### src/rtl/mat_addsub_path.sv
// Element-wise matrix add/sub/sat engine: LANES elements per beat over ELEMS/LANES beats.
// Latency BEATS+1 cycles from start to done; start is ignored while running (no backpressure).
module mat_addsub_path #(
  parameter int ELEM_W = 4,
  parameter int ELEMS  = 16,
  parameter int LANES  = 8,
  parameter int SLOT_W = 10
) (
  input  logic                      clk,
  input  logic                      rst_n,
  input  logic                      start,
  input  logic [1:0]                mode,
  input  logic [ELEMS*ELEM_W-1:0]   mat_A,
  input  logic [ELEMS*ELEM_W-1:0]   mat_B,
  output logic                      busy,
  output logic                      done,
  output logic                      out_valid,
  output logic [ELEMS*SLOT_W-1:0]   mat_out
);

  localparam int BEATS = ELEMS / LANES;
  localparam int BW    = (BEATS > 1) ? $clog2(BEATS) : 1;

  generate
    if (ELEMS % LANES != 0) begin : g_chk_lanes
      $error("mat_addsub_path: LANES must divide ELEMS");
    end
    if (SLOT_W < ELEM_W + 1) begin : g_chk_slot
      $error("mat_addsub_path: SLOT_W must be at least ELEM_W+1");
    end
  endgenerate

  typedef enum logic [1:0] {IDLE, RUN, DONE} state_t;

  state_t                    state_q, state_d;
  logic [BW-1:0]             beat_q, beat_d;
  logic [ELEMS*ELEM_W-1:0]   a_q, a_d, b_q, b_d;
  logic [1:0]                mode_q, mode_d;
  logic [ELEMS*SLOT_W-1:0]   out_q, out_d;
  logic                      busy_q, busy_d, done_q, done_d, valid_q, valid_d;

  function automatic logic [SLOT_W-1:0] elem_op(input logic [ELEM_W-1:0] a,
                                                input logic [ELEM_W-1:0] b,
                                                input logic [1:0]        m);
    logic [ELEM_W:0]   sum;
    logic [ELEM_W:0]   diff;
    logic [SLOT_W-1:0] r;
    sum  = {1'b0, a} + {1'b0, b};
    diff = {1'b0, a} - {1'b0, b};
    r    = '0;
    case (m)
      2'b00: r[ELEM_W:0] = sum;
      2'b01: begin
        // Sign-extend the (ELEM_W+1)-bit difference across the whole slot
        r          = {SLOT_W{diff[ELEM_W]}};
        r[ELEM_W:0] = diff;
      end
      2'b10:   r[ELEM_W-1:0] = sum[ELEM_W] ? {ELEM_W{1'b1}} : sum[ELEM_W-1:0];
      default: r[ELEM_W-1:0] = diff[ELEM_W] ? '0 : diff[ELEM_W-1:0];
    endcase
    return r;
  endfunction

  always_comb begin
    int idx;
    idx     = 0;
    state_d = state_q;
    beat_d  = beat_q;
    a_d     = a_q;
    b_d     = b_q;
    mode_d  = mode_q;
    out_d   = out_q;
    done_d  = 1'b0;
    valid_d = valid_q;
    case (state_q)
      RUN: begin
        for (int j = 0; j < LANES; j++) begin
          idx = int'(beat_q) * LANES + j;
          out_d[(ELEMS-1-idx)*SLOT_W +: SLOT_W] =
            elem_op(a_q[(ELEMS-1-idx)*ELEM_W +: ELEM_W],
                    b_q[(ELEMS-1-idx)*ELEM_W +: ELEM_W], mode_q);
        end
        if (beat_q == BW'(BEATS - 1)) begin
          state_d = DONE;
          beat_d  = '0;
          done_d  = 1'b1;
          valid_d = 1'b1;
        end else begin
          beat_d = beat_q + BW'(1);
        end
      end
      default: begin
        if (start) begin
          state_d = RUN;
          beat_d  = '0;
          a_d     = mat_A;
          b_d     = mat_B;
          mode_d  = mode;
          out_d   = '0;
          valid_d = 1'b0;
        end
      end
    endcase
    busy_d = (state_d == RUN);
  end

  always_ff @(posedge clk or negedge rst_n) begin
    if (!rst_n) begin
      state_q <= IDLE;
      beat_q  <= '0;
      a_q     <= '0;
      b_q     <= '0;
      mode_q  <= '0;
      out_q   <= '0;
      busy_q  <= 1'b0;
      done_q  <= 1'b0;
      valid_q <= 1'b0;
    end else begin
      state_q <= state_d;
      beat_q  <= beat_d;
      a_q     <= a_d;
      b_q     <= b_d;
      mode_q  <= mode_d;
      out_q   <= out_d;
      busy_q  <= busy_d;
      done_q  <= done_d;
      valid_q <= valid_d;
    end
  end

  assign busy      = busy_q;
  assign done      = done_q;
  assign out_valid = valid_q;
  assign mat_out   = out_q;

endmodule

### config.mk
export PLATFORM = asap7
export DESIGN_NAME = mat_addsub_path
export DESIGN_NICKNAME = d
export VERILOG_FILES = /design/src/rtl/mat_addsub_path.sv
export SDC_FILE = /design/constraint.sdc
export NUM_CORES = 1
export LEC_CHECK = 0
export ABC_AREA = 1
export BUFFER_PORTS_ARGS = -buffer_cell BUFx2_ASAP7_75t_R
export CAP_MARGIN = 20
export CORE_ASPECT_RATIO = 0.8
export CORE_UTILIZATION = 51
export CORNER = BC
export CTS_CLUSTER_SIZE = 14
export DETAILED_ROUTE_END_ITERATION = 6
export GPL_TIMING_DRIVEN = 0
export PLACE_DENSITY = 0.79
export SLEW_MARGIN = 40
export SYNTH_ARGS = -nofsm -noshare
export SYNTH_HDL_FRONTEND = slang
export SYNTH_SLANG_ARGS = --single-unit
export TNS_END_PERCENT = 30
### constraint.sdc
# times in ps, capacitances in fF
create_clock -name clk -period 314 [get_ports clk]
set_input_delay 31.4 -clock clk [delete_from_list [all_inputs] [get_ports clk]]
set_output_delay 31.4 -clock clk [all_outputs]
set_load 10 [all_outputs]
==> metrics.csv, run 1 <==
stage;metric;value;unit
cells_and_area;Final Util;0.725;
synth;top-area cell type share of the netlist area;0.453;
power_and_ir_drop;sequential power share;0.185;
sta;Tmin final;327;ps
placement;dpl cell area;231;µm²
sta;Least-Margin Pin Slew;200;ps
routing;DRC;0;
synth;synth top area cells;DFFASRHQNx1 (45%), NOR2x1 (7.4%), AO21x1 (6.8%);
routing;Via density;6.80;
cells_and_area;final instance area;273;µm²
routing;initial DRC count;341;
setup_path;CP delay by family, top;buffers and inverters;
cells_and_area;share of layout cells above drive strength 1;0.423;
routing;M3 routed WL;2800;µm
floorplanning;die area;463;µm²
floorplanning;core area;376;µm²
sta;Slew Viols, Final;0;
run_status;failing checks;negative setup slack;
cells_and_area;area grow syn2layout;40.5;%
routing;Post-Route WL;5780;µm
clock_network;CTS tree;built;
power_and_ir_drop;Clk pwr share;0.085;
floorplanning;Die Y;19.5;µm
placement;Routability Congestion;0.604;
power_and_ir_drop;pwr/cell area;41900;mW/mm²
setup_path;worst r2r path cells;15;
synth;post-synth top area cell;DFFASRHQNx1;
floorplanning;num ports;296;
power_and_ir_drop;P_sw;5.85;mW
power_and_ir_drop;Peak VDD IR;20.4;mV
clock_network;clock buffer count from CTS;20;
setup_path;startpoint types;flip-flop;
power_and_ir_drop;Tot Pwr;11.4;mW
floorplanning;Initial Util;0.516;
sta;slew margin rel.;0.376;
job;Max Cap Violations;0;
setup_path;CP Cell Sequence;BUFx6f -> BUFx12f -> BUFx12f -> AND2x4 -> AO21x2 -> INVx1 -> AND2x2 -> FAx1 -> INVx1 -> FAx1 -> FAx1 -> INVx1 -> AO221x1 -> NOR2x1 -> OAI22x1;
cells_and_area;ANT cells;0;
setup_path;Buffers & Inverters on Critical Path;6;
sta;RSZ-0062 raised after global routing;true;
sta;Final Cycle Share;1.04;
routing;Via Count;17264;
sta;Final Skew;12.2;ps
floorplanning;FP Rows;64;
sta;final setup margin;-13.2;ps
placement;dpl hpwl;3950;µm
clock_network;clock sink total;232;
clock_network;H-tree depth;1;
synth;Ys Warns;1;
setup_path;kind of critical path;reg -> reg;
power_and_ir_drop;Leak Pwr;138;nW
cells_and_area;FILL cells;1667;
setup_path;FF-to-FF Start;beat_q$_DFFE_PN0P_;
grt;grt total ovfl;0;
synth;Cell Area, Synth;194;µm²
setup_path;critical path depth in cells;15;
setup_path;critical path's largest stage delay;45;ps
routing;DRT Pass-1 Iters;4;
routing;M4 WL;921;µm
setup_path;critical path startpoint;beat_q$_DFFE_PN0P_;
routing;Wirelength per Cell;2.27;µm
power_and_ir_drop;Internal;5.59;mW
placement;I/O Buffers;295;
clock_network;Skew-Pair Late Insertion Delay;74;ps
sta;Final Setup Violations;36;
grt;first-pass GRT wire length;8460;µm
synth;sequential area share after synthesis;0.453;
routing;M2 wire length;1850;µm
grt;pin count of the biggest net entering global routing;72;
setup_path;RR Endpoint;mat_out[23]$_DFFE_PN0P_;
grt;Overall Global Routing Usage;0.144;
setup_path;R2R Setup Slk;-13;ps
clock_network;clock-pin slew on the worst setup and hold paths;12;ps
synth;Cell variety after synth;33;
synth;#FFs+latches synth;232;
sta;Max Fclk;3060;MHz
synth;syn avg cell area;0.136;µm²
clock_network;clk buf depth;3;
sta;final hold violations;0;
synth;Post-Synthesis Cells;1424;
grt;vias in the first global route;15621;
setup_path;CP Capture Point;mat_out[23]$_DFFE_PN0P_;
setup_path;CP max FO;8;
power_and_ir_drop;switching share of power;0.511;
synth;fraction of registers with async set/reset;1.00;
setup_path;CP arrival;376;ps
setup_path;CP Capture Type;flip-flop;
synth;Main synth FF type;DFFASRHQNx1;
cells_and_area;nets@finish;2580;
routing;Antenna Violating Nets Remaining;0;
setup_path;Worst Path Required;363;ps
power_and_ir_drop;Comb pwr share;0.730;
run_status;status;finished with violations;
setup_path;slowest cell on the critical path;DFFASRHQNx1;
clock_network;CTS root buf;BUFx8;
worst_hold_path;Hold WC Path Type;in -> reg;
floorplanning;die width;23.8;µm
worst reg2reg max path: stages (launching register included):
cell	delay, ps
DFFASRHQNx1	45
BUFx6f	23
BUFx12f	20
BUFx12f	16
AND2x4	14
AO21x2	19
INVx1	6
AND2x2	17
FAx1	14
INVx1	13
FAx1	23
FAx1	43
INVx1	9
AO221x1	20
NOR2x1	15
OAI22x1	13
power groups by stage:
stage	clock [mW]	combinational [mW]	sequential (mW)
2_1_floorplan	0	6.30	2.07
3_5_place_dp	0	7.42	2.11
5_1_grt	1.00	8.63	2.13
4_1_cts	0.968	8.13	2.10
3_3_place_gp	0	7.32	2.12
6_report	0.974	8.35	2.12
metal layers:
metal | global-route usage | share of wire | up-vias
M1 | - | - | 6102
M2 | 0.345 | 0.32 | 9253
M3 | 0.289 | 0.48 | 1697
M4 | 0.0425 | 0.16 | 210
M5 | 0.0291 | 0.036 | 2
M6 | 0 | 0.00052 | 0
M7 | 0 | 0 | -
what timing repair did:
item | 4_1_cts | 5_1_grt
endpoints found under the setup margin | 85 | 81
hold endpoints to repair | 178 | 29
gates resized for setup | 34 | 9
pin swaps | 35 | 28
cloned | 1 | 0
setup buffers | 50 | 18
hold buffers | 340 | 29
logic make-up (layout without fill, tap and decap cells):
logic type               Yosys count  in the layout  share of synthesized area
AO/OA/AOI/OAI                    393            393                      0.216
AND/OR/NAND/NOR                  389            389                      0.178
buffers and inverters            363           1120                      0.107
flip-flops                       232            232                      0.453
adder cells (fa/ha/maj)           35             35                     0.0368
XOR/XNOR                          11             11                    0.00909
other                              1            232                   0.000225
cell usage in the layout, fill, tap and decap left out, types with 23 or more instances in the layout:
cell and instances:
BUFx2 783, DFFASRHQNx1 232, TIEHIx1 232, INVx1 207
NOR2x1 165, AO21x1 149, NAND2x1 141, OAI21x1 103
BUFx3 66, AOI21x1 41, FAx1 35, OA21x2 31
AO32x1 28, OR2x2 23
final cells by class:
cell class	instances	area [µm²]	share of cell area
Multi-Input combinational cell	828	86.2	0.316
Tap cell	128	3.73	0.0137
Clock inverter	2	0.481	0.00176
Sequential cell	232	87.9	0.322
Clock buffer	20	5.98	0.0219
Buffer	138	12.2	0.0447
Timing Repair Buffer	736	56.1	0.205
Tie cell	232	10.1	0.0372
Inverter	224	10.1	0.0370
synthesized netlist by cell type (2+ instances only):
master,number
OA21x2,31
INVx1,216
NOR2x2,6
AND4x1,2
BUFx6f,3
AO32x1,28
AOI22x1,3
AND3x1,21
DFFASRHQNx1,232
AO21x1,152
OAI22x1,17
FAx1,35
NAND2x1,150
AO221x1,5
BUFx2,124
AOI21x1,41
XOR2x2,3
NOR2x1,165
AND2x2,20
BUFx3,7
INVx2,8
AO22x1,11
BUFx4f,3
OAI21x1,103
OR2x2,23
XNOR2x2,8
worst min path at each step:
| stage | from | endpoint | slack [ps] | cells past startpoint |
|---|---|---|---|---|
| final | mat_B[42] | b_q[42]$_DFFE_PN0P_ | 0.2 | 4 |
| after floorplan | rst_n | a_q[0]$_DFFE_PN0P_ | 14 | 0 |
| after global placement | mat_out[52]$_DFFE_PN0P_ | mat_out[52]$_DFFE_PN0P_ | 39 | 1 |
| after global routing | mat_A[11] | a_q[11]$_DFFE_PN0P_ | -0.4 | 4 |
| after CTS | mat_A[50] | a_q[50]$_DFFE_PN0P_ | 0.05 | 4 |
| after detailed placement | mat_out[52]$_DFFE_PN0P_ | mat_out[52]$_DFFE_PN0P_ | 39 | 1 |
flip-flops by register name, summed over array words and instances (netlist names), 2 cells and up:
| register | flops |
|---|---|
| mat_out | 96 |
| state_q | 2 |
| b_q | 64 |
| mode_q | 2 |
| a_q | 64 |
metrics by stage:
step | TNS [ps] | hold slack (ps) | cells | worst slack (ps)
2_1_floorplan | -68.4 | 14.5 | 1655 | -6.91
3_3_place_gp | -4090 | 39.4 | 2078 | -41.8
3_5_place_dp | -1797 | 39.2 | 2081 | -47.1
4_1_cts | -120 | 0.0509 | 2493 | -10.8
5_1_grt | -723 | -0.432 | 2540 | -20.8
6_report | -195 | 0.229 | 2540 | -13.2
No activity file was read; power rests on OpenSTA's default activity.
==> inputs of run 2 (changes only) <==
==> constraint.sdc (replaced) <==
# times in ps, capacitances in fF
create_clock -name clk -period 314 [get_ports clk]
set_input_delay 62.8 -clock clk [delete_from_list [all_inputs] [get_ports clk]]
set_output_delay 62.8 -clock clk [all_outputs]
set_load 10 [all_outputs]
==> metrics.csv, run 2 (synthesis results as in run 1) <==
stage;metric;value;unit
run_status;failing checks;negative setup slack;
cells_and_area;most frequent cells in the layout;BUFx2 (415), DFFASRHQNx1 (232), TIEHIx1 (232);
setup_path;Worst Path Required;363;ps
sta;RSZ-0062 raised after global routing;true;
setup_path;CP Capture Type;flip-flop;
setup_path;kind of critical path;reg -> reg;
floorplanning;Die Y;19.5;µm
sta;TNS Setup;-177;ps
placement;dpl hpwl;3950;µm
sta;Final Cycle Share;1.04;
sta;Least-Margin Pin Slew;179;ps
setup_path;startpoint types;flip-flop;
worst_hold_path;Hold WC Path Type;in -> reg;
run_status;status;finished with violations;
routing;DRT Pass-1 Iters;4;
placement;I/O Buffers;295;
setup_path;CP max FO;8;
sta;final hold violations;0;
sta;Tmin final;327;ps
cells_and_area;area grow syn2layout;26.4;%
floorplanning;die width;23.8;µm
cells_and_area;nets@finish;2207;
cells_and_area;FILL cells;1942;
clock_network;clk buf depth;3;
floorplanning;FP Rows;64;
setup_path;CP arrival;376;ps
cells_and_area;commonest non-fill, non-tap cell in the layout;BUFx2;
placement;Routability Congestion;0.604;
grt;pin count of the biggest net entering global routing;72;
floorplanning;die area;463;µm²
clock_network;Skew-Pair Late Insertion Delay;71;ps
grt;Overall Global Routing Usage;0.127;
clock_network;clock sink total;232;
placement;placed insts;2081;
sta;Slew Viols, Final;0;
setup_path;R2R Setup Slk;-13;ps
setup_path;CP Cell Sequence;BUFx6f -> BUFx12f -> BUFx12f -> AND2x4 -> AO21x2 -> INVx1 -> AND2x2 -> FAx1 -> INVx1 -> FAx1 -> FAx1 -> INVx1 -> AO221x1 -> NOR2x1 -> OAI22x1;
routing;Via density;6.88;
routing;initial DRC count;357;
setup_path;slowest cell on the critical path;DFFASRHQNx1;
clock_network;CTS root buf;BUFx8;
sta;final setup margin;-12.9;ps
routing;Post-Route WL;4960;µm
setup_path;critical path's largest stage delay;45;ps
placement;dpl ws;-47.1;ps
sta;Final Skew;8.74;ps
clock_network;H-tree depth;1;
cells_and_area;Largest register FFs;96;
grt;first-pass GRT wire length;7450;µm
sta;Final Setup Violations;34;
sta;slew margin rel.;0.442;
cells_and_area;share of layout cells above drive strength 1;0.316;
grt;grt total ovfl;0;
floorplanning;core area;376;µm²
grt;vias in the first global route;13554;
routing;Via Count;14908;
job;Max Cap Violations;0;
clock_network;clock buffer count from CTS;20;
clock_network;clock-pin slew on the worst setup and hold paths;11;ps
cells_and_area;ANT cells;0;
routing;DRC;0;
routing;Antenna Violating Nets Remaining;0;
sta;Max Fclk;3060;MHz
routing;Wirelength per Cell;2.29;µm
sta;final hold slack;4.82;ps
clock_network;CTS tree;built;
floorplanning;num ports;296;
floorplanning;Initial Util;0.516;
cells_and_area;Layout Cells excl Fill;2167;
## run 2: changes by cell type in the layout (fill, tap and decap cells not counted)
cell	delta
BUFx3	-4
BUFx2	-368
INVx1	+1
BUFx6f	-1
NAND2x2	-1
INVx2	-1
NAND2x1	+1
## run 2: stage by stage
stage | instance area [µm²] | utilization
5_1_grt | 245 | 0.653
3_5_place_dp | 231 | 0.615
2_1_floorplan | 205 | -
4_1_cts | 244 | 0.649
3_3_place_gp | 230 | 0.612
6_report | 245 | 0.653
## run 2: cell type report
class | count | area (µm²) | share of cell area
multi-input combinational | 828 | 86.1 | 0.351
clock buffer | 20 | 5.98 | 0.0244
clock inverter | 2 | 0.481 | 0.00196
sequential | 232 | 87.9 | 0.358
inverter | 224 | 10.1 | 0.0411
buffer | 138 | 12.2 | 0.0497
timing repair buffer | 363 | 28.7 | 0.117
tap | 128 | 3.73 | 0.0152
tie | 232 | 10.1 | 0.0413
## run 2: layer usage
metal | share of wire | wire length, µm | GRT usage
M3 | 0.46 | 2260 | 0.242
M5 | 0.029 | 142 | 0.0213
M2 | 0.35 | 1730 | 0.318
M4 | 0.16 | 815 | 0.0458
M7 | 0 | 0 | 0
M6 | 0.0010 | 5 | 0.00165
## run 2: worst paths after layout
path / from / to / depth (start not counted)
worst max-delay path: beat_q$_DFFE_PN0P_ / mat_out[23]$_DFFE_PN0P_ / 15
worst min-delay path: mat_A[0] / a_q[0]$_DFFE_PN0P_ / 2
worst max register to register: beat_q$_DFFE_PN0P_ / mat_out[23]$_DFFE_PN0P_ / 15
worst min register to register: mat_out[20]$_DFFE_PN0P_ / mat_out[20]$_DFFE_PN0P_ / 1
max in group asynchronous: rst_n / a_q[53]$_DFFE_PN0P_ / 4
min in group asynchronous: rst_n / mat_out[111]$_DFFE_PN0P_ / 2
## run 2: worst max-delay path, delay by kind of cell (launching register included)
| family | cells | cell delay, ps |
|---|---|---|
| AO/OA/AOI/OAI | 3 | 51 |
| buffers and inverters | 6 | 81 |
| adder cells (fa/ha/maj) | 3 | 80 |
| flip-flops | 1 | 45 |
| AND/OR/NAND/NOR | 3 | 45 |
## run 2: repair_timing
item / 4_1_cts / 5_1_grt
endpoints found under the hold margin: 15 / 0
gates resized for setup: 34 / 5
hold buffers: 1 / 0
pin swaps: 35 / 23
endpoints found under the setup margin: 85 / 81
setup buffers: 50 / 13
cloned: 1 / 0
Power of run 2 is left out: the tool's default activity adds up to more than one toggle a clock period on the data nets, which glitch-free logic cannot reach.
